`config.mk`:
```
export PLATFORM = ihp-sg13g2
export DESIGN_NAME = seg_display_scan
export DESIGN_NICKNAME = d
export VERILOG_FILES = /design/src/rtl/seg_display_scan.sv
export SDC_FILE = /design/constraint.sdc
export NUM_CORES = 1
export LEC_CHECK = 0
export BUFFER_PORTS_ARGS = -buffer_cell sg13g2_buf_1
export CORE_AREA = 20 20 274 151
export DETAILED_ROUTE_END_ITERATION = 12
export DIE_AREA = 0 0 294 171
export MAX_ROUTING_LAYER = Metal4
export SYNTH_ARGS = -nofsm -noshare
export SYNTH_HDL_FRONTEND = slang
export SYNTH_SLANG_ARGS = --single-unit
```
`constraint.sdc`:
```
create_clock -name clk -period 3.5 [get_ports clk]
set_clock_uncertainty 0.1 [all_clocks]
set_input_delay 0.175 -clock clk [delete_from_list [all_inputs] [get_ports clk]]
set_output_delay 0.175 -clock clk [all_outputs]
set_load 0.02 [all_outputs]
```
`src/rtl/seg_display_scan.sv`:
```
// seg_display_scan: latches a 32-bit value on a load strobe and drives an
// 8-digit multiplexed seven-segment display. Hex values are shown directly.
// Decimal values first pass through a 32-step sequential double-dabble
// conversion. Decimal results get leading-zero blanking and an overflow flag.
module seg_display_scan #(
  parameter int CLK_DIV    = 100000,
  parameter int NUM_DIGITS = 8
) (
  input  logic        clk,
  input  logic        CLR,
  input  logic        load,
  input  logic [31:0] data,
  input  logic        dec_mode,
  output logic        busy,
  output logic        ovf,
  output logic [7:0]  an,
  output logic [6:0]  seg,
  output logic        dp
);

  localparam int PW = (CLK_DIV > 1) ? $clog2(CLK_DIV) : 1;
  localparam logic [PW-1:0] PRESC_MAX = PW'(CLK_DIV - 1);
  localparam int DW = NUM_DIGITS * 4;

  typedef enum logic {
    ST_IDLE = 1'b0,
    ST_CONV = 1'b1
  } state_t;

  state_t r_state;
  state_t w_state_next;

  logic [DW-1:0]   r_digits;
  logic            r_ovf;
  logic            r_blank_en;
  logic [31:0]     r_shift;
  logic [39:0]     r_bcd;
  logic [4:0]      r_iter;
  logic [PW-1:0]   r_presc;
  logic [2:0]      r_idx;
  logic [7:0]      r_an;
  logic [6:0]      r_seg;

  logic [39:0]           w_bcd_adj;
  logic [39:0]           w_bcd_next;
  logic [31:0]           w_shift_next;
  logic                  w_last_step;
  logic [NUM_DIGITS-1:0] w_nz;
  logic [NUM_DIGITS-1:0] w_blank;
  logic [2:0]            w_idx_next;
  logic [3:0]            w_digit_sel;

  // Active-low gfedcba pattern for one hex digit
  function automatic logic [6:0] seg_code(input logic [3:0] n);
    logic [6:0] c;
    case (n)
      4'h0: c = 7'b1000000;
      4'h1: c = 7'b1111001;
      4'h2: c = 7'b0100100;
      4'h3: c = 7'b0110000;
      4'h4: c = 7'b0011001;
      4'h5: c = 7'b0010010;
      4'h6: c = 7'b0000010;
      4'h7: c = 7'b1111000;
      4'h8: c = 7'b0000000;
      4'h9: c = 7'b0010000;
      4'hA: c = 7'b0001000;
      4'hB: c = 7'b0000011;
      4'hC: c = 7'b1000110;
      4'hD: c = 7'b0100001;
      4'hE: c = 7'b0000110;
      default: c = 7'b0001110;
    endcase
    return c;
  endfunction

  // Double-dabble step: add 3 to every BCD nibble >= 5, then shift left
  genvar gi;
  generate
    for (gi = 0; gi < 10; gi++) begin : g_adj
      assign w_bcd_adj[gi*4 +: 4] = (r_bcd[gi*4 +: 4] >= 4'd5) ?
                                    (r_bcd[gi*4 +: 4] + 4'd3) : r_bcd[gi*4 +: 4];
    end
  endgenerate

  assign {w_bcd_next, w_shift_next} = {w_bcd_adj[38:0], r_shift, 1'b0};
  assign w_last_step = (r_iter == 5'd31);

  // A digit is blanked when it and every digit above it are zero; digit 0
  // is never blanked and overflowed values show every digit.
  generate
    for (gi = 0; gi < NUM_DIGITS; gi++) begin : g_blank
      assign w_nz[gi] = |r_digits[gi*4 +: 4];
      if (gi == 0) begin : g_d0
        assign w_blank[gi] = 1'b0;
      end else begin : g_dn
        assign w_blank[gi] = r_blank_en & ~r_ovf & ~(|w_nz[NUM_DIGITS-1:gi]);
      end
    end
  endgenerate

  assign w_idx_next  = r_idx + 3'd1;
  assign w_digit_sel = r_digits[{w_idx_next, 2'b00} +: 4];

  // Conversion state register
  always_ff @(posedge clk or posedge CLR) begin
    if (CLR) r_state <= ST_IDLE;
    else     r_state <= w_state_next;
  end

  // Next-state: start on a decimal load, finish after the 32nd step
  always_comb begin
    w_state_next = r_state;
    case (r_state)
      ST_IDLE: if (load && dec_mode) w_state_next = ST_CONV;
      ST_CONV: if (w_last_step)      w_state_next = ST_IDLE;
      default: w_state_next = ST_IDLE;
    endcase
  end

  // Value capture and double-dabble datapath; loads while converting are dropped
  always_ff @(posedge clk or posedge CLR) begin
    if (CLR) begin
      r_digits   <= '0;
      r_ovf      <= 1'b0;
      r_blank_en <= 1'b0;
      r_shift    <= '0;
      r_bcd      <= '0;
      r_iter     <= '0;
    end else begin
      case (r_state)
        ST_IDLE: begin
          if (load) begin
            if (dec_mode) begin
              r_shift <= data;
              r_bcd   <= '0;
              r_iter  <= '0;
            end else begin
              r_digits   <= data[DW-1:0];
              r_ovf      <= 1'b0;
              r_blank_en <= 1'b0;
            end
          end
        end
        ST_CONV: begin
          r_shift <= w_shift_next;
          r_bcd   <= w_bcd_next;
          r_iter  <= r_iter + 5'd1;
          if (w_last_step) begin
            r_digits   <= w_bcd_next[DW-1:0];
            // The bit shifted out of the accumulator cannot be set for a
            // 32-bit input, but it would also mean the value does not fit.
            r_ovf      <= (|w_bcd_next[39:32]) | w_bcd_adj[39];
            r_blank_en <= 1'b1;
          end
        end
        default: ;
      endcase
    end
  end

  // Prescaler and digit scanner; an/seg are registered on each wrap
  always_ff @(posedge clk or posedge CLR) begin
    if (CLR) begin
      r_presc <= '0;
      r_idx   <= '0;
      r_an    <= 8'hFF;
      r_seg   <= 7'h7F;
    end else if (r_presc == PRESC_MAX) begin
      r_presc <= '0;
      r_idx   <= w_idx_next;
      r_an    <= ~(8'd1 << w_idx_next);
      r_seg   <= w_blank[w_idx_next] ? 7'h7F : seg_code(w_digit_sel);
    end else begin
      r_presc <= r_presc + 1'b1;
    end
  end

  assign busy = (r_state == ST_CONV);
  assign ovf  = r_ovf;
  assign an   = r_an;
  assign seg  = r_seg;
  assign dp   = 1'b1;

endmodule

```
# Yosys cells after proc, flatten, opt, wreduce, memory -nomap -nowiden
# Memories as Yosys holds them, arrays and structs flattened.
# Index checks and enable logic that the tools add are counted.
classes:
  reduce_logical: 11
  shifts: 2
  add_sub_neg: 13
  n_lt_le_gt_ge: 11
  bitwise_logic: 19
  eq_ne: 6
  muxes: 36
op_table:
  columns: ["op", "count"]
  rows:
  - ["32-bit two-way mux", 5]
  - ["32-bit case mux with 2 select lines", 2]
  - ["40-bit two-way mux", 2]
  - ["40-bit case mux with 2 select lines", 1]
  - ["4-bit by 2-bit adder with 4-bit output, second input constant", 10]
  - ["4-bit by 3-bit greater-or-equal comparator with 1-bit output, second input constant", 10]
  - ["4-bit two-way mux", 10]
  - ["32-bit by 6-bit variable part select with 4-bit output", 1]
  - ["28-bit OR reduction", 1]
  - ["24-bit OR reduction", 1]
  - ["20-bit OR reduction", 1]
  - ["17-bit by 1-bit adder with 17-bit output, second input constant", 1]
  - ["17-bit == test, second input constant", 1]
  - ["17-bit two-way mux", 1]
  - ["16-bit OR reduction", 1]
  - ["8-bit OR reduction", 2]
  - ["12-bit OR reduction", 1]
  - ["5-bit two-way mux", 2]
  - ["5-bit case mux with 2 select lines", 1]
  - ["1-bit NOT", 9]
  - ["1-bit AND", 8]
  - ["8-bit NOT", 1]
  - ["1-bit by 3-bit left shift with 8-bit output, first input constant", 1]
  - ["1-bit two-way mux", 7]
  - ["other kinds (14)", 18]
totals:
  n_memories: 1
  romBits: 112
  register_bits: 147
  input_bits: 36
mem_list:
  columns: ["memory", "depth", "word_bits", "rd", "rd_clocked_by_memory_dff", "write_ports", "line_no", "text"]
  rows:
  - ["(name not given)", 16, 7, 1, 0, 0, "56", "case (n)"]

# Logic depth before layout (Yosys ltp)
# Gate-level depths: netlist of the first run.
logic_depth:
  word_depth: 6
  mapped_depth: 11

# Worst setup path before layout of the first run
# Ideal clock, no wire load.
synth_path:
  path_kind: "reg2reg"
  start: "register r_presc[0]"
  end: "register r_presc[16]"
  arrival_time_ns: 1.221
  setup_time_ns: 0.115
  path_slack_ns: 2.063
  required_ns: 3.285
  n_path_buf: 0
  stages_incl_launch_ff: 8
  cell_sequence: "dfrbpq_1 and4_2 nand4_1 nor3_2 and4_2 nand3_1 mux2_1 inv_2"
synth_between:
  elab_chain_cells: 2
  elab_cells_between_ends: 3
  classes_between: "add/sub (1); eq/ne (1); mux (1)"
synth_rtl:
  columns: ["item", "line_no", "text"]
  rows:
  - ["start: declaration", "39", "logic [PW-1:0] r_presc;"]
  - ["start signal: assignment", "175", "r_presc <= r_presc + 1'b1;"]
  - ["17-bit by 1-bit adder with 17-bit output / 17-bit == test (equally long branches)", "175, 169", null]
  - ["17-bit two-way mux (*)", "169", "end else if (r_presc == PRESC_MAX) begin"]
# Mark *: on every way between the ends. The rest lies on a longest branch, timed or not.
# A chain may end at the register's enable or synchronous reset.

# Worst setup path in the final report of the first run
layout_path:
  start: "register r_idx[1]"
  end: "register r_seg[0], in the netlist seg[0]"
layout_between:
  elab_chain_cells: 4
  elab_cells_between_ends: 6
  classes_between: "add/sub (1); shift (1); mux (3); memory (1)"
layout_rtl:
  columns: ["item", "line_no", "text"]
  rows:
  - ["start: declaration", "40", "logic [2:0] r_idx;"]
  - ["start signal: assignment", "171", "r_idx <= w_idx_next;"]
  - ["3-bit by 1-bit adder with 3-bit output (*)", "102", "assign w_idx_next = r_idx + 3'd1;"]
  - ["32-bit by 6-bit variable part select with 4-bit output / 1-bit binary-select mux with 3-bit select (equally long branches)", "103, 173", null]
  - ["memory read 16 x 7 bit / 1-bit two-way mux (equally long branches)", null, null]
  - ["7-bit two-way mux (*)", "173", "r_seg <= w_blank[w_idx_next] ? 7'h7F : seg_code(w_digit_sel);"]
  - ["end signal: assignment", "173", null]
  - ["end: declaration", "42", "logic [6:0] r_seg;"]
# Mark *: on every way between the ends. The rest lies on a longest branch, timed or not. The select of a mux whose other input is x is not followed.

==> impl_metrics.ini, run 1 <==
[status]
outcome = finished with violations
failed_checks = fanout limit

[synth]
synth_ff_type = dfrbpq_1
synth-seq-cells = 147
average_cell_area_after_synthesis_sq_um = 15.2
synth.most_common_cell = nand2_1
synth_fp_nets = 980
synth.yosys.seq_area_share = 0.501
netlist.top_cell.by_area = dfrbpq_1
netlist_top_cells_count = nand2_1 (184), dfrbpq_1 (147), o21ai_1 (142)
post_synth_instance_area_sq_mm = 0.0144
post_synth_num_cell_types = 35
yosys_warnings = 1
syn_inst = 944
netlist_top_cells_area = dfrbpq_1 (50%), nand2_1 (9.3%), o21ai_1 (9.0%)
yosys_top_cell_area_share = 0.501

[layout]
final_core_utilization = 0.529
drive_above_1_share = 0.0527
design.final.nets = 1106
n_antenna_cell = 0
layoutNonFillerInstCount = 1081
areaGrowthSynthToFinish_pct = 16.3

[worst_setup_path]
critical_path.n_buffers_inverters = 2
worstSetupPathType = flop to flop
worstSetupEndpointType = flop
critPathMostFrequentCell = buf_1
critical_path_peak_fanout = 8
reg2reg_from = r_idx[1]
crit_path_start_kind = flop
crit_slowest_cell = dfrbpq_1
crit_path_max_incr_delay_ps = 240
register_to_register_setup_slack_ps = 1550
critPathRequiredTime_ps = 3640
crit_family = simple AND/OR/NAND/NOR gates
worstPathArrival_ps = 2090
timing.critical_path.from = r_idx[1]
r2r.worst_path.cells = 9
rr_endpoint = seg[0]
crit_chain = buf_1, buf_1, mux2_1, mux4_1, nor2_2, nand3_1, nor2b_1, o21ai_1, a22oi_1

[clock_tree]
htreeDepth = 5
latest_clock_arrival_within_the_worst_skew_pair_ps = 370
hold_buffers = 32
clock-root-buffer = buf_8
clk_transition_reported_paths_ps = 30
tritoncts.num_buffers = 49
postCtsSetupBuffers = 0
cts.path.max_buffers = 3
tritoncts_clock_tree = done
number_of_clock_sinks_seen_by_cts = 147
cts_resized = 0

[floorplanning]
num_io_pins = 54
die_w_um = 294
rows = 33
placeableCoreArea_sq_mm = 0.0316
effective_utilization_at_floorplan = 0.455
dieHeight_um = 171
die_area_sq_mm = 0.0503
tapcells_inserted = 0

[timing]
achievable-frequency_ghz = 0.513
max_fanout_violation_count = 1
layout_min_cycle_time_ps = 1950
setup-tns-final_ps = 0
report.final.setup_viol = 0
min_period_over_period = 0.557
final-max-slew-violation-count = 0
relative_slew_slack = 0.846
final-hold-violation-count = 0
transition_time_of_the_tightest_slew_check_pin_ps = 386
unrepaired_setup_endpoints_after_global_routing = false
post-route-worst-setup-slack_ps = 1550

[grt]
grt_antenna_before_repair = 0
grt_pass1_vias = 6869
grt_usage = 0.101
maximum_number_of_pins_on_one_net_before_global_route_repair = 17
grt_first_pass_wirelength_um = 44100
grt-ovfl-total = 0

[drt]
post_drt_via_cell_ratio = 6.27
drt_wl_total_um = 27300
drt-wirelength-per-cell_um = 25.2
wl_metal2_um = 14200
drc = 0
metal3_wirelength_um = 12300
via_count = 6783
detailedRoute.firstPassIterationCount = 5
detail_route.iter0.violations = 393
metal4_wirelength_um = 711
ant_nets = 0

[placement]
place.detailed.hpwl_um = 19900
numPortBuffers = 52
detailedPlace.worstSlack_ps = 1590
post-place-cells = 987
gpl.final_weighted_congestion = 0.564

[run]
maxCapViolCount = 0

[pwr]
power.share.clock = 0.310
ir_drop_v = 0.00553
power.sequential.fraction = 0.511
net-switching-power_mw = 1.58
p_comb_frac = 0.178
p_per_area_mw_per_mm2 = 382
power_switching_share = 0.248
internal-power_mw = 4.80
p_leak_nw = 1040

[hold_path]
hp-class = input port to async pin
cell type report:
| cell class | instances | area, sq um |
|---|---|---|
| repair buffers | 173 | 1550 |
| clock buffers | 49 | 1500 |
| flip-flops and latches | 147 | 7200 |
| inverters | 35 | 192 |
| clock inverters | 13 | 70.8 |
| fillers | 1757 | 14900 |
| multi-input cells | 663 | 6200 |
| tie cells | 1 | 7.26 |
power by group through the flow:
| stage | registers [mW] | logic (mW) | clock network, mW |
|---|---|---|---|
| 2_1_floorplan | 3.07 | 1.06 | 0 |
| 4_1_cts | 3.26 | 1.13 | 1.99 |
| 6_report | 3.26 | 1.14 | 1.98 |
| 3_5_place_dp | 3.28 | 1.10 | 0 |
| 3_3_place_gp | 3.27 | 1.07 | 0 |
| 5_1_grt | 3.31 | 1.29 | 2.07 |
worst max path at each step:
stage          depth (start not counted)     end
6_report                               9  seg[0]
4_1_cts                                9  seg[0]
5_1_grt                                9  seg[0]
3_5_place_dp                           9  seg[0]
2_1_floorplan                          1   an[0]
3_3_place_gp                           9  seg[1]
stage by stage:
step	hold slack (ps)	cell area (sq um)	power, mW
final	32.7	16700	6.38
after global routing	33.3	16700	6.67
after CTS	2.78	16700	6.39
after detailed placement	172	14600	4.38
after global placement	169	14600	4.34
after floorplan	159	14400	4.13
sequential cells by signal, indices dropped and copies added, names as in the netlist:
register and flops:
an 8, busy 1, ovf 1, r_bcd 40, r_blank_en 1, r_digits 32, r_idx 3, r_iter 5
r_presc 17, r_shift 32, seg 7
placed cells by master (no fill, tap or decap), types with 12 or more instances in the layout:
cell type,count
o21ai_1,142
buf_8,33
nand2_1,184
inv_1,47
a21oi_1,76
buf_1,141
dfrbpq_1,147
nor2_1,38
a22oi_1,19
or2_1,12
buf_16,16
nand2b_1,12
and2_1,39
xnor2_1,17
nand3_1,23
dlygate4sd3_1,32
a21o_1,27
layer usage:
metal,part of all wire,vias to the layer above,GRT usage
Metal4,0.026,0,0.000350
Metal2,0.52,3112,0.181
Metal1,-,3526,-
Metal3,0.45,145,0.117
Metal5,0,-,-
cell families after synthesis:
group,Yosys count,synth area share
and+or+nand+nor,355,0.204
buffers and inverters,133,0.0672
AOI/OAI and AO/OA,267,0.179
muxes,13,0.0206
other,1,0.000505
xor gates and xnor gates,28,0.0283
DFF,147,0.501
Power figures use the tool's default switching activity.
==> run 2, diff against run 1 <==
Clock period 3.5 ns to 2 ns, I/O delays scaled along.
==> impl_metrics.ini, run 2 (same netlist as run 1, synthesis figures left out) <==
[placement]
place.detailed.hpwl_um = 20100
detailedPlace.worstSlack_ps = 285
post-place-cells = 1006
numPortBuffers = 52
gpl.final_weighted_congestion = 0.557

[pwr]
power.sequential.fraction = 0.512
ir_drop_v = 0.0121
power.share.clock = 0.309
p_per_area_mw_per_mm2 = 660
net-switching-power_mw = 2.77
power_switching_share = 0.247
p_leak_nw = 1020
p_comb_frac = 0.179
internal-power_mw = 8.42

[drt]
via_count = 6812
detail_route.iter0.violations = 334
ant_nets = 0
detailedRoute.firstPassIterationCount = 4
drt-wirelength-per-cell_um = 24.7
post_drt_via_cell_ratio = 6.16
drc = 0
drt_wl_total_um = 27200

[hold_path]
hp-class = flop to flop

[timing]
post-route-worst-setup-slack_ps = 276
transition_time_of_the_tightest_slew_check_pin_ps = 431
final-hold-violation-count = 0
final-max-slew-violation-count = 0
unrepaired_setup_endpoints_after_global_routing = false
layout_min_cycle_time_ps = 1720
finalHoldWorstSlack_ps = 179
max_fanout_violation_count = 1
report.final.setup_viol = 0
relative_slew_slack = 0.828
achievable-frequency_ghz = 0.580
setup-tns-final_ps = 0
min_period_over_period = 0.862

[clock_tree]
clk_transition_reported_paths_ps = 30
htreeDepth = 5
number_of_clock_sinks_seen_by_cts = 147
tritoncts_clock_tree = done
cts.path.max_buffers = 3
clock-root-buffer = buf_8
latest_clock_arrival_within_the_worst_skew_pair_ps = 370
cts_resized = 0
tritoncts.num_buffers = 49

[worst_setup_path]
critPathRequiredTime_ps = 2150
worstSetupPathType = flop to flop
critical_path_peak_fanout = 8
register_to_register_setup_slack_ps = 280
crit_path_start_kind = flop
worstPathArrival_ps = 1880
worstSetupEndpointType = flop

[grt]
grt_first_pass_wirelength_um = 44000
grt_usage = 0.101
grt_pass1_vias = 7005
grt_antenna_before_repair = 0
maximum_number_of_pins_on_one_net_before_global_route_repair = 17
grt-ovfl-total = 0

[status]
outcome = finished with violations
failed_checks = fanout limit

[layout]
areaGrowthSynthToFinish_pct = 18.0
layoutNonFillerInstCount = 1105
top_regs = r_bcd (40), r_digits (32), r_shift (32)
mostFrequentLayoutCell = nand2_1
n_antenna_cell = 0
design.final.nets = 1130
largest_register_ff_count = 40
mostFrequentLayoutCells = nand2_1 (184), buf_1 (153), dfrbpq_1 (147)
drive_above_1_share = 0.0588
registers.top_by_ff_count = r_bcd

[floorplanning]
rows = 33
die_w_um = 294
effective_utilization_at_floorplan = 0.455
placeableCoreArea_sq_mm = 0.0316
die_area_sq_mm = 0.0503
dieHeight_um = 171
num_io_pins = 54
tapcells_inserted = 0

[run]
maxCapViolCount = 0
==> run 2: cell types whose count changed in the layout (fill, tap and decap cells not counted) <==
cell,before,now
buf_1,141,153
dlygate4sd3_1,32,37
buf_2,0,7
inv_2,1,2
inv_1,47,46
==> run 2: what timing repair did <==
action / 4_1_cts / 5_1_grt
setup endpoints to repair: 0 / 0
setup buffers: 0 / 0
hold buffers: 37 / 0
hold endpoints to repair: 67 / 0
==> run 2: power groups by stage <==
stage               combinational [mW]  sequential (mW)  clock (mW)
finish                            2.01             5.73        3.45
global route                      2.28             5.81        3.63
CTS                               2.00             5.72        3.48
detailed placement                1.94             5.75           0
global placement                  1.88             5.72           0
floorplan                         1.85             5.35           0
==> run 2: final timing paths <==
path                             from          to  depth (start not counted)
max in group asynchronous         CLR   r_bcd[25]                          6
max                          r_idx[1]      seg[1]                          9
min reg2reg                r_presc[3]  r_presc[3]                          1
min in group asynchronous         CLR      seg[6]                          3
max reg2reg                  r_idx[1]      seg[1]                          9
min                        r_presc[3]  r_presc[3]                          1
==> run 2: per-stage QoR <==
stage / cell area (sq um) / util / total power [mW]
6_report: 17000 / 0.536 / 11.2
5_1_grt: 17000 / 0.536 / 11.7
4_1_cts: 17000 / 0.536 / 11.2
3_5_place_dp: 14800 / 0.467 / 7.69
3_3_place_gp: 14800 / 0.467 / 7.60
2_1_floorplan: 14400 / - / 7.21
==> run 2: area by class of cell <==
class / count / area (sq um)
clock inverter: 13 / 70.8
fill: 1777 / 14700
sequential: 147 / 7200
clock buffer: 49 / 1500
tie: 1 / 7.26
timing repair buffer: 197 / 1780
inverter: 35 / 194
multi-input combinational: 663 / 6200
==> run 2: critical path, cell delays in order (launching register included) <==
cell and delay [ps]:
dfrbpq_1 290, buf_2 180, buf_1 130, nor2b_1 50
mux4_1 190, nor2_2 150, nand3_1 230, o21ai_1 80
a221oi_1 90, a21o_1 120
==> run 2: metal layers <==
| layer | routed length [um] | vias up | GRT usage |
|---|---|---|---|
| Metal5 | 0 | - | - |
| Metal1 | - | 3583 | - |
| Metal2 | 14400 | 3121 | 0.181 |
| Metal4 | 546 | 0 | 0 |
| Metal3 | 12300 | 108 | 0.118 |
==> run 3, diff against run 2 <==
Settings changed: CORE_AREA 20 20 274 151 to 18 18 272 149, DIE_AREA 0 0 294 171 to 0 0 290 167.
==> impl_metrics.ini, run 3 (same netlist as run 1, synthesis figures left out) <==
[drt]
drc = 0
drt_wl_total_um = 28100
post_drt_via_cell_ratio = 6.16
metal3_wirelength_um = 14800
metal4_wirelength_um = 265
via_count = 6750
detailedRoute.firstPassIterationCount = 4
detail_route.iter0.violations = 396
wl_metal2_um = 13000
drt-wirelength-per-cell_um = 25.7
ant_nets = 0

[worst_setup_path]
worstSetupEndpointType = flop
crit_path_max_incr_delay_ps = 230
critical_path_peak_fanout = 8
worstPathArrival_ps = 1900
crit_path_start_kind = flop
register_to_register_setup_slack_ps = 250
crit_slowest_cell = dfrbpq_1
critPathRequiredTime_ps = 2150
crit_chain = buf_1, buf_1, mux2_1, nand3_1, nand4_1, nand3_1, o21ai_1, a221oi_1, a21o_1
worstSetupPathType = flop to flop

[clock_tree]
clock-root-buffer = buf_8
number_of_clock_sinks_seen_by_cts = 147
tritoncts_clock_tree = done
cts.path.max_buffers = 3
clk_transition_reported_paths_ps = 30
htreeDepth = 5
postCtsSetupBuffers = 0
latest_clock_arrival_within_the_worst_skew_pair_ps = 370
tritoncts.num_buffers = 49

[layout]
mostFrequentLayoutCells = nand2_1 (184), buf_1 (149), dfrbpq_1 (147)
n_antenna_cell = 0
post-route-cell-area_sq_mm = 0.0169
registers.top_by_ff_count = r_bcd
design.final.nets = 1120
drive_above_1_share = 0.0566
n_fill_cell = 1859
areaGrowthSynthToFinish_pct = 17.3
top_regs = r_bcd (40), r_digits (32), r_shift (32)
largest_register_ff_count = 40
mostFrequentLayoutCell = nand2_1
layoutNonFillerInstCount = 1095

[timing]
setup-tns-final_ps = 0
relative_slew_slack = 0.866
final-hold-violation-count = 0
transition_time_of_the_tightest_slew_check_pin_ps = 337
unrepaired_setup_endpoints_after_global_routing = false
layout_min_cycle_time_ps = 1750
max_fanout_violation_count = 1
report.final.setup_viol = 0
min_period_over_period = 0.876
achievable-frequency_ghz = 0.571
final-max-slew-violation-count = 0

[placement]
gpl.final_weighted_congestion = 0.604
place.detailed.hpwl_um = 21300
post-place-cells = 999
numPortBuffers = 52
post_dp_cell_area_sq_mm = 0.0147

[grt]
maximum_number_of_pins_on_one_net_before_global_route_repair = 17
grt-ovfl-total = 0
grt_pass1_vias = 7165
grt_first_pass_wirelength_um = 45500
grt_usage = 0.108
grt_antenna_before_repair = 0

[hold_path]
hp-class = input port to async pin

[pwr]
ir_drop_v = 0.0367
p_leak_nw = 1080
p_per_area_mw_per_mm2 = 664

[floorplanning]
die_area_sq_mm = 0.0484
die_w_um = 290
dieHeight_um = 167
placeableCoreArea_sq_mm = 0.0326
effective_utilization_at_floorplan = 0.441
num_io_pins = 54
rows = 34
tapcells_inserted = 0

[run]
maxCapViolCount = 0

[status]
outcome = finished with violations
failed_checks = fanout limit
==> run 3: per-stage QoR <==
step	power (mW)	hold slack, ps	setup slack, ps	util
2_1_floorplan	7.21	106	313	-
3_3_place_gp	7.65	172	340	0.452
3_5_place_dp	7.67	172	302	0.452
4_1_cts	11.2	20.1	294	0.517
5_1_grt	11.7	30.2	107	0.517
6_report	11.2	35.4	249	0.517
==> run 3: area by class of cell <==
type | instances | area (sq um) | area share
timing repair buffer | 187 | 1680 | 0.0996
clock inverter | 13 | 70.8 | 0.00420
tie | 1 | 7.26 | 0.000431
inverter | 35 | 194 | 0.0115
multi-input combinational | 663 | 6200 | 0.368
sequential | 147 | 7200 | 0.427
clock buffer | 49 | 1500 | 0.0892
==> run 3: worst max-delay path: cells and delay by family, from the launching register on <==
kind            cells  cell delay, ps
compound gates      3             330
buf+inv             2             350
flops               1             230
mux                 1             180
simple gates        3             450
==> run 3: power breakdown <==
| group | switching [mW] | internal [mW] |
|---|---|---|
| clock network | 1.06 | 2.39 |
| registers | 0.589 | 5.15 |
| logic | 1.13 | 0.870 |
==> run 3: what timing repair did <==
item | CTS | global route
hold buffers | 34 | 0
hold endpoints to repair | 65 | 0
setup endpoints to repair | 0 | 0
gates resized for setup | 0 | 0
==> run 3: final timing paths <==
check | from | endpoint | depth (start not counted)
max | r_idx[1] | seg[1] | 9
min | CLR | r_presc[2] | 3
max reg2reg | r_idx[1] | seg[1] | 9
min reg2reg | r_shift[0] | r_shift[1] | 2
max in group asynchronous | CLR | r_digits[27] | 5
min in group clk | load | ovf | 5
==> run 3: metal layers <==
metal	vias up	global-route usage	part of all wire
Metal5	-	-	0
Metal3	70	0.146	0.53
Metal4	0	0	0.0094
Metal2	3129	0.166	0.46
Metal1	3551	-	-
